==> src/rtl/vend_fsm_param.sv <==
// Parametrised vending-machine controller: saturating credit, index-priced products,
// timed dispense pulse and change/refund payout. All outputs are registered.
module vend_fsm_param #(
    parameter  int CREDIT_W    = 5,
    parameter  int COIN_W      = 3,
    parameter  int NUM_PROD    = 4,
    parameter  int PRICE_BASE  = 3,
    parameter  int PRICE_STEP  = 2,
    parameter  int DISP_CYCLES = 2,
    localparam int SEL_W       = (NUM_PROD > 1) ? $clog2(NUM_PROD) : 1
) (
    input  logic                clk,
    input  logic                rst_n,
    input  logic                i_coin_valid,
    input  logic [COIN_W-1:0]   i_coin_val,
    input  logic                i_buy,
    input  logic [SEL_W-1:0]    i_sel,
    input  logic                i_cancel,
    output logic [CREDIT_W-1:0] o_credit,
    output logic                o_coin_reject,
    output logic                o_buy_deny,
    output logic                o_dispense,
    output logic [SEL_W-1:0]    o_disp_id,
    output logic                o_change_valid,
    output logic [CREDIT_W-1:0] o_change_amt,
    output logic                o_busy
);

    typedef enum logic [1:0] {
        ST_IDLE   = 2'd0,
        ST_HOLD   = 2'd1,
        ST_VEND   = 2'd2,
        ST_CHANGE = 2'd3
    } state_t;

    localparam int                CW1   = CREDIT_W + 1;
    localparam int                CNT_W = (DISP_CYCLES > 1) ? $clog2(DISP_CYCLES) : 1;
    localparam logic [CREDIT_W:0] MAXC  = CW1'((1 << CREDIT_W) - 1);

    function automatic logic [CREDIT_W:0] price_f(input logic [SEL_W-1:0] idx);
        price_f = CW1'(PRICE_BASE + int'(idx) * PRICE_STEP);
    endfunction

    state_t                r_state;
    logic [CREDIT_W-1:0]   r_credit;
    logic                  r_coin_reject;
    logic                  r_buy_deny;
    logic                  r_dispense;
    logic [SEL_W-1:0]      r_disp_id;
    logic                  r_change_valid;
    logic [CREDIT_W-1:0]   r_change_amt;
    logic                  r_busy;
    logic [CNT_W-1:0]      r_cnt;

    state_t                w_state_nx;
    logic [CREDIT_W-1:0]   w_credit_nx;
    logic                  w_coin_reject_nx;
    logic                  w_buy_deny_nx;
    logic                  w_dispense_nx;
    logic [SEL_W-1:0]      w_disp_id_nx;
    logic                  w_change_valid_nx;
    logic [CREDIT_W-1:0]   w_change_amt_nx;
    logic [CNT_W-1:0]      w_cnt_nx;
    logic [CREDIT_W:0]     w_sum;
    logic [CREDIT_W:0]     w_price;
    logic                  w_coin_ok;
    logic                  w_buy_ok;
    logic                  w_cancel_act;

    // Next-state, next-credit and next-output decode.
    always_comb begin
        w_state_nx        = r_state;
        w_credit_nx       = r_credit;
        w_coin_reject_nx  = 1'b0;
        w_buy_deny_nx     = 1'b0;
        w_dispense_nx     = 1'b0;
        w_disp_id_nx      = r_disp_id;
        w_change_valid_nx = 1'b0;
        w_change_amt_nx   = '0;
        w_cnt_nx          = r_cnt;

        // Sum kept one bit wider so an overflowing coin is detected instead of wrapping.
        w_sum        = {1'b0, r_credit} + CW1'(i_coin_val);
        w_coin_ok    = (i_coin_val != '0) && (w_sum <= MAXC);
        w_price      = price_f(i_sel);
        w_buy_ok     = (int'(i_sel) < NUM_PROD) && ({1'b0, r_credit} >= w_price);
        w_cancel_act = i_cancel && (r_state == ST_HOLD);

        case (r_state)
            ST_IDLE, ST_HOLD: begin
                if (w_cancel_act) begin
                    w_state_nx        = ST_CHANGE;
                    w_change_valid_nx = 1'b1;
                    w_change_amt_nx   = r_credit;
                    w_coin_reject_nx  = i_coin_valid;
                    w_buy_deny_nx     = i_buy;
                end else if (i_buy) begin
                    w_coin_reject_nx = i_coin_valid;
                    if (w_buy_ok) begin
                        w_state_nx    = ST_VEND;
                        w_dispense_nx = 1'b1;
                        w_disp_id_nx  = i_sel;
                        w_credit_nx   = r_credit - w_price[CREDIT_W-1:0];
                        w_cnt_nx      = CNT_W'(DISP_CYCLES - 1);
                    end else begin
                        w_buy_deny_nx = 1'b1;
                    end
                end else if (i_coin_valid) begin
                    if (w_coin_ok) begin
                        w_credit_nx = w_sum[CREDIT_W-1:0];
                        w_state_nx  = ST_HOLD;
                    end else begin
                        w_coin_reject_nx = 1'b1;
                    end
                end else begin
                    w_state_nx = r_state;
                end
            end
            ST_VEND: begin
                w_coin_reject_nx = i_coin_valid;
                w_buy_deny_nx    = i_buy;
                if (r_cnt == '0) begin
                    if (r_credit != '0) begin
                        w_state_nx        = ST_CHANGE;
                        w_change_valid_nx = 1'b1;
                        w_change_amt_nx   = r_credit;
                    end else begin
                        w_state_nx = ST_IDLE;
                    end
                end else begin
                    w_cnt_nx      = r_cnt - CNT_W'(1);
                    w_dispense_nx = 1'b1;
                end
            end
            ST_CHANGE: begin
                w_coin_reject_nx = i_coin_valid;
                w_buy_deny_nx    = i_buy;
                w_credit_nx      = '0;
                w_state_nx       = ST_IDLE;
            end
            default: begin
                w_state_nx  = ST_IDLE;
                w_credit_nx = '0;
            end
        endcase
    end

    // State and registered-output update; reset aborts any sale in progress.
    always_ff @(posedge clk or negedge rst_n) begin
        if (!rst_n) begin
            r_state        <= ST_IDLE;
            r_credit       <= '0;
            r_coin_reject  <= 1'b0;
            r_buy_deny     <= 1'b0;
            r_dispense     <= 1'b0;
            r_disp_id      <= '0;
            r_change_valid <= 1'b0;
            r_change_amt   <= '0;
            r_busy         <= 1'b0;
            r_cnt          <= '0;
        end else begin
            r_state        <= w_state_nx;
            r_credit       <= w_credit_nx;
            r_coin_reject  <= w_coin_reject_nx;
            r_buy_deny     <= w_buy_deny_nx;
            r_dispense     <= w_dispense_nx;
            r_disp_id      <= w_disp_id_nx;
            r_change_valid <= w_change_valid_nx;
            r_change_amt   <= w_change_amt_nx;
            r_busy         <= (w_state_nx == ST_VEND) || (w_state_nx == ST_CHANGE);
            r_cnt          <= w_cnt_nx;
        end
    end

    assign o_credit       = r_credit;
    assign o_coin_reject  = r_coin_reject;
    assign o_buy_deny     = r_buy_deny;
    assign o_dispense     = r_dispense;
    assign o_disp_id      = r_disp_id;
    assign o_change_valid = r_change_valid;
    assign o_change_amt   = r_change_amt;
    assign o_busy         = r_busy;

endmodule
==> config.mk <==
export PLATFORM = asap7
export DESIGN_NAME = vend_fsm_param
export DESIGN_NICKNAME = d
export VERILOG_FILES = /design/src/rtl/vend_fsm_param.sv
export SDC_FILE = /design/constraint.sdc
export NUM_CORES = 1
export LEC_CHECK = 0
export ABC_AREA = 1
export BUFFER_PORTS_ARGS = -buffer_cell BUFx2_ASAP7_75t_R
export CAP_MARGIN = 5
export CORE_ASPECT_RATIO = 0.6
export CORE_MARGIN = 1.2
export CORE_UTILIZATION = 55
export CORNER = WC
export CTS_CLUSTER_SIZE = 14
export DETAILED_ROUTE_END_ITERATION = 8
export HOLD_SLACK_MARGIN = 15.0
export PLACE_DENSITY = 0.8
export SYNTH_ARGS = -nofsm -noshare
export SYNTH_HDL_FRONTEND = slang
export SYNTH_SLANG_ARGS = --single-unit
==> constraint.sdc <==
# times in ps, capacitances in fF
create_clock -name clk -period 490 [get_ports clk]
set_input_delay 49 -clock clk [delete_from_list [all_inputs] [get_ports clk]]
set_output_delay 49 -clock clk [all_outputs]
set_load 1 [all_outputs]
==> results.ini, run 1 <==
[global_route]
grt_max_degree = 20
grt_pass1_vias = 1308
track_usage_pct = 6.48
grt_pass1_wl_um = 583
grt_overflow = 0

[setup_path]
crit_family = simple AND/OR/NAND/NOR gates
r2r_start = o_credit[1]
critPathSlowestCell = DFFASRHQNx1
critPathCapture = o_credit[2]
arrival_ps = 504
reg2reg_to = o_credit[2]
worst-setup-path-type = reg -> reg
reg2reg_depth = 10
required_ps = 529
worst_setup_path_start_kind = flip-flop
crit_fanout = 7
cp_num_cells = 10
cp_cell_sequence = INVx2 > FAx1 > INVx1 > AOI21x1 > OAI21x1 > NOR2x2 > NAND2x2 > NAND2x2 > NAND2x1 > OAI21x1
cpPeakStageDelay_ps = 106
critPathCaptureType = flip-flop
path_buf_inv = 2
r2r_slack_ps = 25
cp-startpoint = o_credit[1]

[power]
switching_share_pct = 46.1
leakage_nw = 203
p_per_area_mw_per_mm2 = 10800
p_clk_share_pct = 9.2
ir_drop_mv = 2.78
seq_power_share_pct = 28.2
p_switching_mw = 0.116
power_frac_comb_pct = 62.6
p_int_mw = 0.136

[clock_network]
htreeDepth = 1
clock_latency_ps = 70
cts_buffers = 3
cts_resized = 0
cts_buffer_depth = 2
cts_setup_buffers = 0
cts-root-buf = BUFx2
cts_tree = done
clk_pin_slew_ps = 55
clock_sinks = 19

[synth]
synth.distinct_cells = 27
synth_most_common_cell = INVx1
ys_ff_latch = 19
synthAdderAreaFrac_pct = 3.23
synth_top_area_share_pct = 38.0
netlist_area_um2 = 19.0
synth_comb_area_leader = simple AND/OR/NAND/NOR gates
synth_compound_area_share_pct = 20.4
synthXorXnorAreaFrac_pct = 3.46
yosysSeqAreaShare_pct = 38.0
synth_simple_gate_area_share_pct = 23.1
syn_area_per_cell_um2 = 0.127
yosysWarnings = 1
synth_area_leaders = DFFASRHQNx1 (38%), OAI21x1 (8.0%), NAND2x1 (6.9%), INVx1 (6.5%), AOI21x1 (6.1%)
synthTopCellsByCount = INVx1 (28), DFFASRHQNx1 (19), NAND2x1 (15)
synthFlopType = DFFASRHQNx1
synthCells = 149
async_flop_share_pct = 100
synth_top_cell_by_area = DFFASRHQNx1

[sta]
slew_violations = 0
setup_ws_ps = 24.7
worst_pin_slew_ps = 129
tns_ps = 0
fin_skew_ps = 8.24
fmax_ghz = 2.15
hold_ws_ps = 28.3
setup_viol = 0
rsz0062_at_grt = false
period_needed_ps = 465
hold_violations = 0
relSlewSlack_pct = 59.6
final.period_utilization_pct = 95.0

[placement]
dp_slack_ps = 29.9
place_inst = 224
portBuffers = 26
place_area_um2 = 22.5
hpwl_um = 290
finalWeightedCongestion = 0.517

[final_layout]
fillers = 184
ff_latch_area_um2 = 7.20
drive_gt1_share_pct = 31.7
stdcell_area_um2 = 23.3
layout.cells.non_filler = 234
synthToLayoutAreaGrowth_pct = 23.1
n_antenna_cell = 0
nNetsFinal = 216
multi_input_area_um2 = 9.52

[floorplanning]
core_region_area_um2 = 32.4
die_w_um = 9.98
num_rows = 16
die_area_um2 = 69.4
pin_count = 27
initial_utilization_pct = 58.5
dieHeight_um = 6.95

[drt]
wl_um = 344
num_vias = 1325
drc = 0
ant_nets = 0
drt_pass1_iterations = 2
drt-initial-drc-count = 35
vias_per_cell = 5.66
wire_per_inst_um = 1.47

[flow_run]
max_cap_viol_count = 0

[hold_path]
min_path_type = in -> reg
hold_depth = 4

[run_status]
status = completed

per-layer routing:
metal / vias up / wire length [um] / global-route usage [%]
M1: 533 / - / -
M2: 704 / 139 / 14.9
M3: 72 / 155 / 12.4
M4: 16 / 37 / 2.99
M5: 0 / 11 / 1.41
M6: 0 / 0 / 0
M7: - / 0 / 0
final cells by class:
cell class                 instances  area share [%]
inverter                          38            8.06
multi-input combinational         87            40.8
tie                               19            3.56
clock buffer                       4            1.81
tap                               32            4.00
timing repair buffer              35            10.9
sequential                        19            30.9
logic make-up after synthesis:
group / Yosys count
buffers and inverters: 42
and+or+nand+nor: 45
other: 1
DFF: 19
xor gates and xnor gates: 4
AOI/OAI and AO/OA: 35
adders and majority gates: 3
cells in the final DEF, fill, tap and decap left out, types with 5 or more instances in the layout:
master,Yosys,layout
NAND2x2,5,5
BUFx2,2,38
TIEHIx1,1,19
INVx1,28,28
OAI21x1,13,13
INVx2,6,6
AND2x2,5,5
DFFASRHQNx1,19,19
AO21x1,9,9
NOR2x1,10,10
NAND2x1,15,15
AOI21x1,10,10
power by group through the flow:
stage               combinational, mW  clock, mW  sequential [mW]
global route                    0.167     0.0246           0.0725
finish                          0.158     0.0232           0.0712
CTS                             0.159     0.0231           0.0713
global placement                0.156          0           0.0723
floorplan                       0.131          0           0.0692
detailed placement              0.158          0           0.0724
worst reg2reg max path, stage by stage (launching register included):
cell and delay [ps]:
DFFASRHQNx1 106, INVx2 36, FAx1 58, INVx1 30, AOI21x1 25, OAI21x1 30, NOR2x2 31, NAND2x2 27
NAND2x2 46, NAND2x1 29, OAI21x1 15
through the flow:
stage	utilization [%]	total power, mW
after floorplan	-	0.201
after global placement	69.3	0.228
after detailed placement	69.3	0.230
after CTS	71.8	0.253
after global routing	72.0	0.264
final	72.0	0.252
what timing repair did:
item	4_1_cts	5_1_grt
endpoints found under the hold margin	22	1
setup endpoints to repair	0	0
hold buffers	5	1
registers in the layout (all words and copies together), names as in the netlist:
signal and cells:
o_buy_deny 1, r_cnt 1, o_busy 1, o_credit 5
o_dispense 1, o_change_amt 5, o_coin_reject 1, o_disp_id 2
r_state 1, o_change_valid 1
worst min-delay path by stage:
stage / startpoint / end / slack [ps]
3_5_place_dp: rst_n / o_disp_id[0] / 75
5_1_grt: i_coin_valid / o_coin_reject / 27
6_report: i_sel[1] / o_disp_id[1] / 28
3_3_place_gp: rst_n / o_disp_id[1] / 74
2_1_floorplan: rst_n / o_busy / 21
4_1_cts: i_cancel / o_dispense / 18
No activity file was read; power rests on OpenSTA's default activity.
==> run 2: changes to the inputs <==
Settings changed: ABC_AREA 1 to default, CORE_ASPECT_RATIO 0.6 to 2, CTS_CLUSTER_DIAMETER from default to 10.
==> results.ini, run 2 <==
[run_status]
status = completed

[synth]
netlist_area_um2 = 18.7  ; -1.5%
yosysSeqAreaShare_pct = 38.6  ; +0.59 points
ys_ff_latch = 19  ; unchanged
synth_most_common_cell = INVx1
synth_top_cell_by_area = DFFASRHQNx1
synth_top_area_share_pct = 38.6  ; +0.59 points
synth_area_leaders = DFFASRHQNx1 (39%), OA21x2 (6.6%), INVx1 (5.9%), AND2x2 (3.7%), AOI21x1 (3.7%)
synth.distinct_cells = 33  ; +22%
syn_area_per_cell_um2 = 0.134  ; +5.5%
synthTopCellsByCount = INVx1 (25), DFFASRHQNx1 (19), OA21x2 (12)
synthCells = 139  ; -6.7%
yosysWarnings = 1  ; unchanged
async_flop_share_pct = 100  ; unchanged
synthFlopType = DFFASRHQNx1

[setup_path]
worst-setup-path-type = reg -> reg
r2r_slack_ps = 3  ; -22 ps
critPathSlowestCell = DFFASRHQNx1
reg2reg_depth = 9  ; -1
required_ps = 534  ; +6 ps
r2r_start = o_credit[0]
cpPeakStageDelay_ps = 103  ; -3 ps
cp_cell_sequence = INVx2 > FAx1 > FAx1 > AND3x1 > OAI21x1 > OA21x2 > OA21x2 > XNOR2x2 > AO31x2
critPathCaptureType = flip-flop
arrival_ps = 532  ; +28 ps
crit_fanout = 4  ; -3
worst_setup_path_start_kind = flip-flop
reg2reg_to = o_credit[3]

[global_route]
grt_max_degree = 20  ; unchanged
track_usage_pct = 6.87  ; +0.38 points
grt_overflow = 0  ; unchanged
grt_pass1_wl_um = 600  ; +2.9%
grt_pass1_vias = 1399  ; +7.0%

[sta]
fmax_ghz = 2.05  ; -4.5%
hold_violations = 0  ; unchanged
relSlewSlack_pct = 58.5  ; -1.1 points
setup_ws_ps = 2.54  ; -22.2 ps
tns_ps = 0  ; unchanged
slew_violations = 0  ; unchanged
rsz0062_at_grt = true
period_needed_ps = 487  ; +22.2 ps
final.period_utilization_pct = 99.5  ; +4.5 points
setup_viol = 0  ; unchanged
fin_skew_ps = 6.39  ; -1.85 ps
worst_pin_slew_ps = 133  ; +3.40 ps

[clock_network]
clock_sinks = 19  ; unchanged
clk_pin_slew_ps = 51  ; -4 ps
htreeDepth = 1  ; unchanged
clock_latency_ps = 69  ; about the same
cts-root-buf = BUFx2
cts_buffer_depth = 2  ; unchanged
cts_tree = done
cts_buffers = 3  ; unchanged

[drt]
drt_pass1_iterations = 4  ; +2
num_vias = 1358  ; +2.5%
drt-initial-drc-count = 39  ; +11%
drt-m2-wl_um = 108  ; -22%
routed-wl-m3_um = 223  ; +44%
vias_per_cell = 5.35  ; -5.6%
wire_per_inst_um = 1.44  ; -1.7%
wl_um = 367  ; +6.7%
drc = 0  ; unchanged
wl_m4_um = 20  ; -46%
ant_nets = 0  ; unchanged

[placement]
dp_slack_ps = 6.24  ; -23.7 ps
finalWeightedCongestion = 0.553  ; +6.8%
place_inst = 246  ; +9.8%
hpwl_um = 312  ; +7.7%
portBuffers = 26  ; unchanged
place_area_um2 = 23.3  ; +3.4%

[final_layout]
fillers = 200  ; +8.7%
synthToLayoutAreaGrowth_pct = 28.5
nNetsFinal = 210  ; -2.8%
layout.cells.non_filler = 254  ; +8.5%
stdcell_area_um2 = 24.0  ; +2.8%
drive_gt1_share_pct = 42.3  ; +11 points
n_antenna_cell = 0  ; unchanged
final_common_cell = BUFx2
final_cell_mix = BUFx2 (43), INVx1 (23), DFFASRHQNx1 (19), TIEHIx1 (19), OA21x2 (12)

[power]
ir_drop_mv = 3.32  ; +20%
total_power_mw = 0.248  ; -1.7%
switching_share_pct = 41.0  ; -5.1 points
p_clk_share_pct = 9.3  ; about the same
p_per_area_mw_per_mm2 = 10300  ; -4.4%
p_int_mw = 0.146  ; +7.6%
p_switching_mw = 0.102  ; -13%
power_frac_comb_pct = 63.6  ; +1.0 points
leakage_nw = 211  ; +4.1%
seq_power_share_pct = 27.2  ; -1.0 points

[hold_path]
hold_depth = 2  ; -2
min_path_type = in -> reg
hold_start = i_buy
hold-path-endpoint = o_buy_deny

[floorplanning]
num_rows = 29  ; +13
die_area_um2 = 69.4  ; about the same
initial_utilization_pct = 58.9  ; +0.40 points
pin_count = 27  ; unchanged
die_w_um = 6.52  ; -35%
core_region_area_um2 = 31.7  ; -2.2%
dieHeight_um = 10.6  ; +53%

[flow_run]
max_cap_viol_count = 0  ; unchanged

-- run 2: changes by cell type after synthesis, sizes merged, moves of 3 or more --
cell,before,now
OAI21,13,6
OA21,1,12
NAND2,20,6
NOR2,11,8
INV,38,27
AND2,5,9
AOI21,10,6
OA211,0,3
-- run 2: power groups by stage --
| stage | sequential, mW | clock, mW | combinational (mW) |
|---|---|---|---|
| 3_3_place_gp | 0.0680 | 0 | 0.154 |
| 4_1_cts | 0.0675 | 0.0230 | 0.157 |
| 5_1_grt | 0.0684 | 0.0240 | 0.165 |
| 6_report | 0.0674 | 0.0230 | 0.158 |
| 2_1_floorplan | 0.0690 | 0 | 0.123 |
| 3_5_place_dp | 0.0684 | 0 | 0.157 |
-- run 2: repair_timing --
action	CTS	global route
endpoints found under the setup margin	1	6
gates resized for setup	1	1
cloned	0	0
setup buffers	0	0
hold endpoints to repair	21	1
hold buffers	3	1
-- run 2: kinds of logic after synthesis --
| group | synth area share, % |
|---|---|
| AOI/OAI and AO/OA | 25.0 |
| xor gates and xnor gates | 3.43 |
| adders and majority gates | 3.98 |
| buffers and inverters | 9.76 |
| DFF | 38.6 |
| other | 0.234 |
| and+or+nand+nor | 19.0 |
-- run 2: worst max-delay path by stage --
| stage | from | to | slack (ps) |
|---|---|---|---|
| after floorplan | o_credit[1] | o_disp_id[0] | -41 |
| after global placement | o_credit[0] | r_cnt | 14 |
| after detailed placement | o_credit[0] | o_credit[3] | 6 |
| after CTS | o_credit[0] | o_credit[3] | 3 |
| after global routing | o_credit[0] | o_credit[3] | -14 |
| final | o_credit[0] | o_credit[3] | 3 |
-- run 2: critical path, delay by kind of cell, from the launching register on --
| kind | cells | cell delay (ps) |
|---|---|---|
| and+or+nand+nor | 1 | 45 |
| DFF | 1 | 103 |
| xor gates and xnor gates | 1 | 34 |
| AOI/OAI and AO/OA | 4 | 119 |
| adders and majority gates | 2 | 138 |
| buffers and inverters | 1 | 23 |
-- run 2: metal layers --
layer	vias to the layer above	part of all wire (%)	track usage (%)
M1	543	-	-
M2	741	29	11.2
M3	61	61	17.3
M4	13	5.4	0.913
M5	0	4.1	3.16
M6	0	0	0
M7	-	0	0
-- run 2: metrics by stage --
| step | utilization (%) | hold slack (ps) |
|---|---|---|
| after floorplan | - | 20.8 |
| after global placement | 73.3 | 74.0 |
| after detailed placement | 73.3 | 74.9 |
| after CTS | 75.4 | 17.5 |
| after global routing | 75.7 | 23.8 |
| final | 75.7 | 26.9 |
-- run 2: area by class of cell --
type	instances	area [um2]	area share, %
Multi-Input combinational cell	86	9.61	40.0
Sequential cell	19	7.20	30.0
Timing Repair Buffer	41	3.00	12.5
Tap cell	58	1.69	7.05
Inverter	27	1.24	5.16
Tie cell	19	0.831	3.46
Clock buffer	4	0.423	1.76
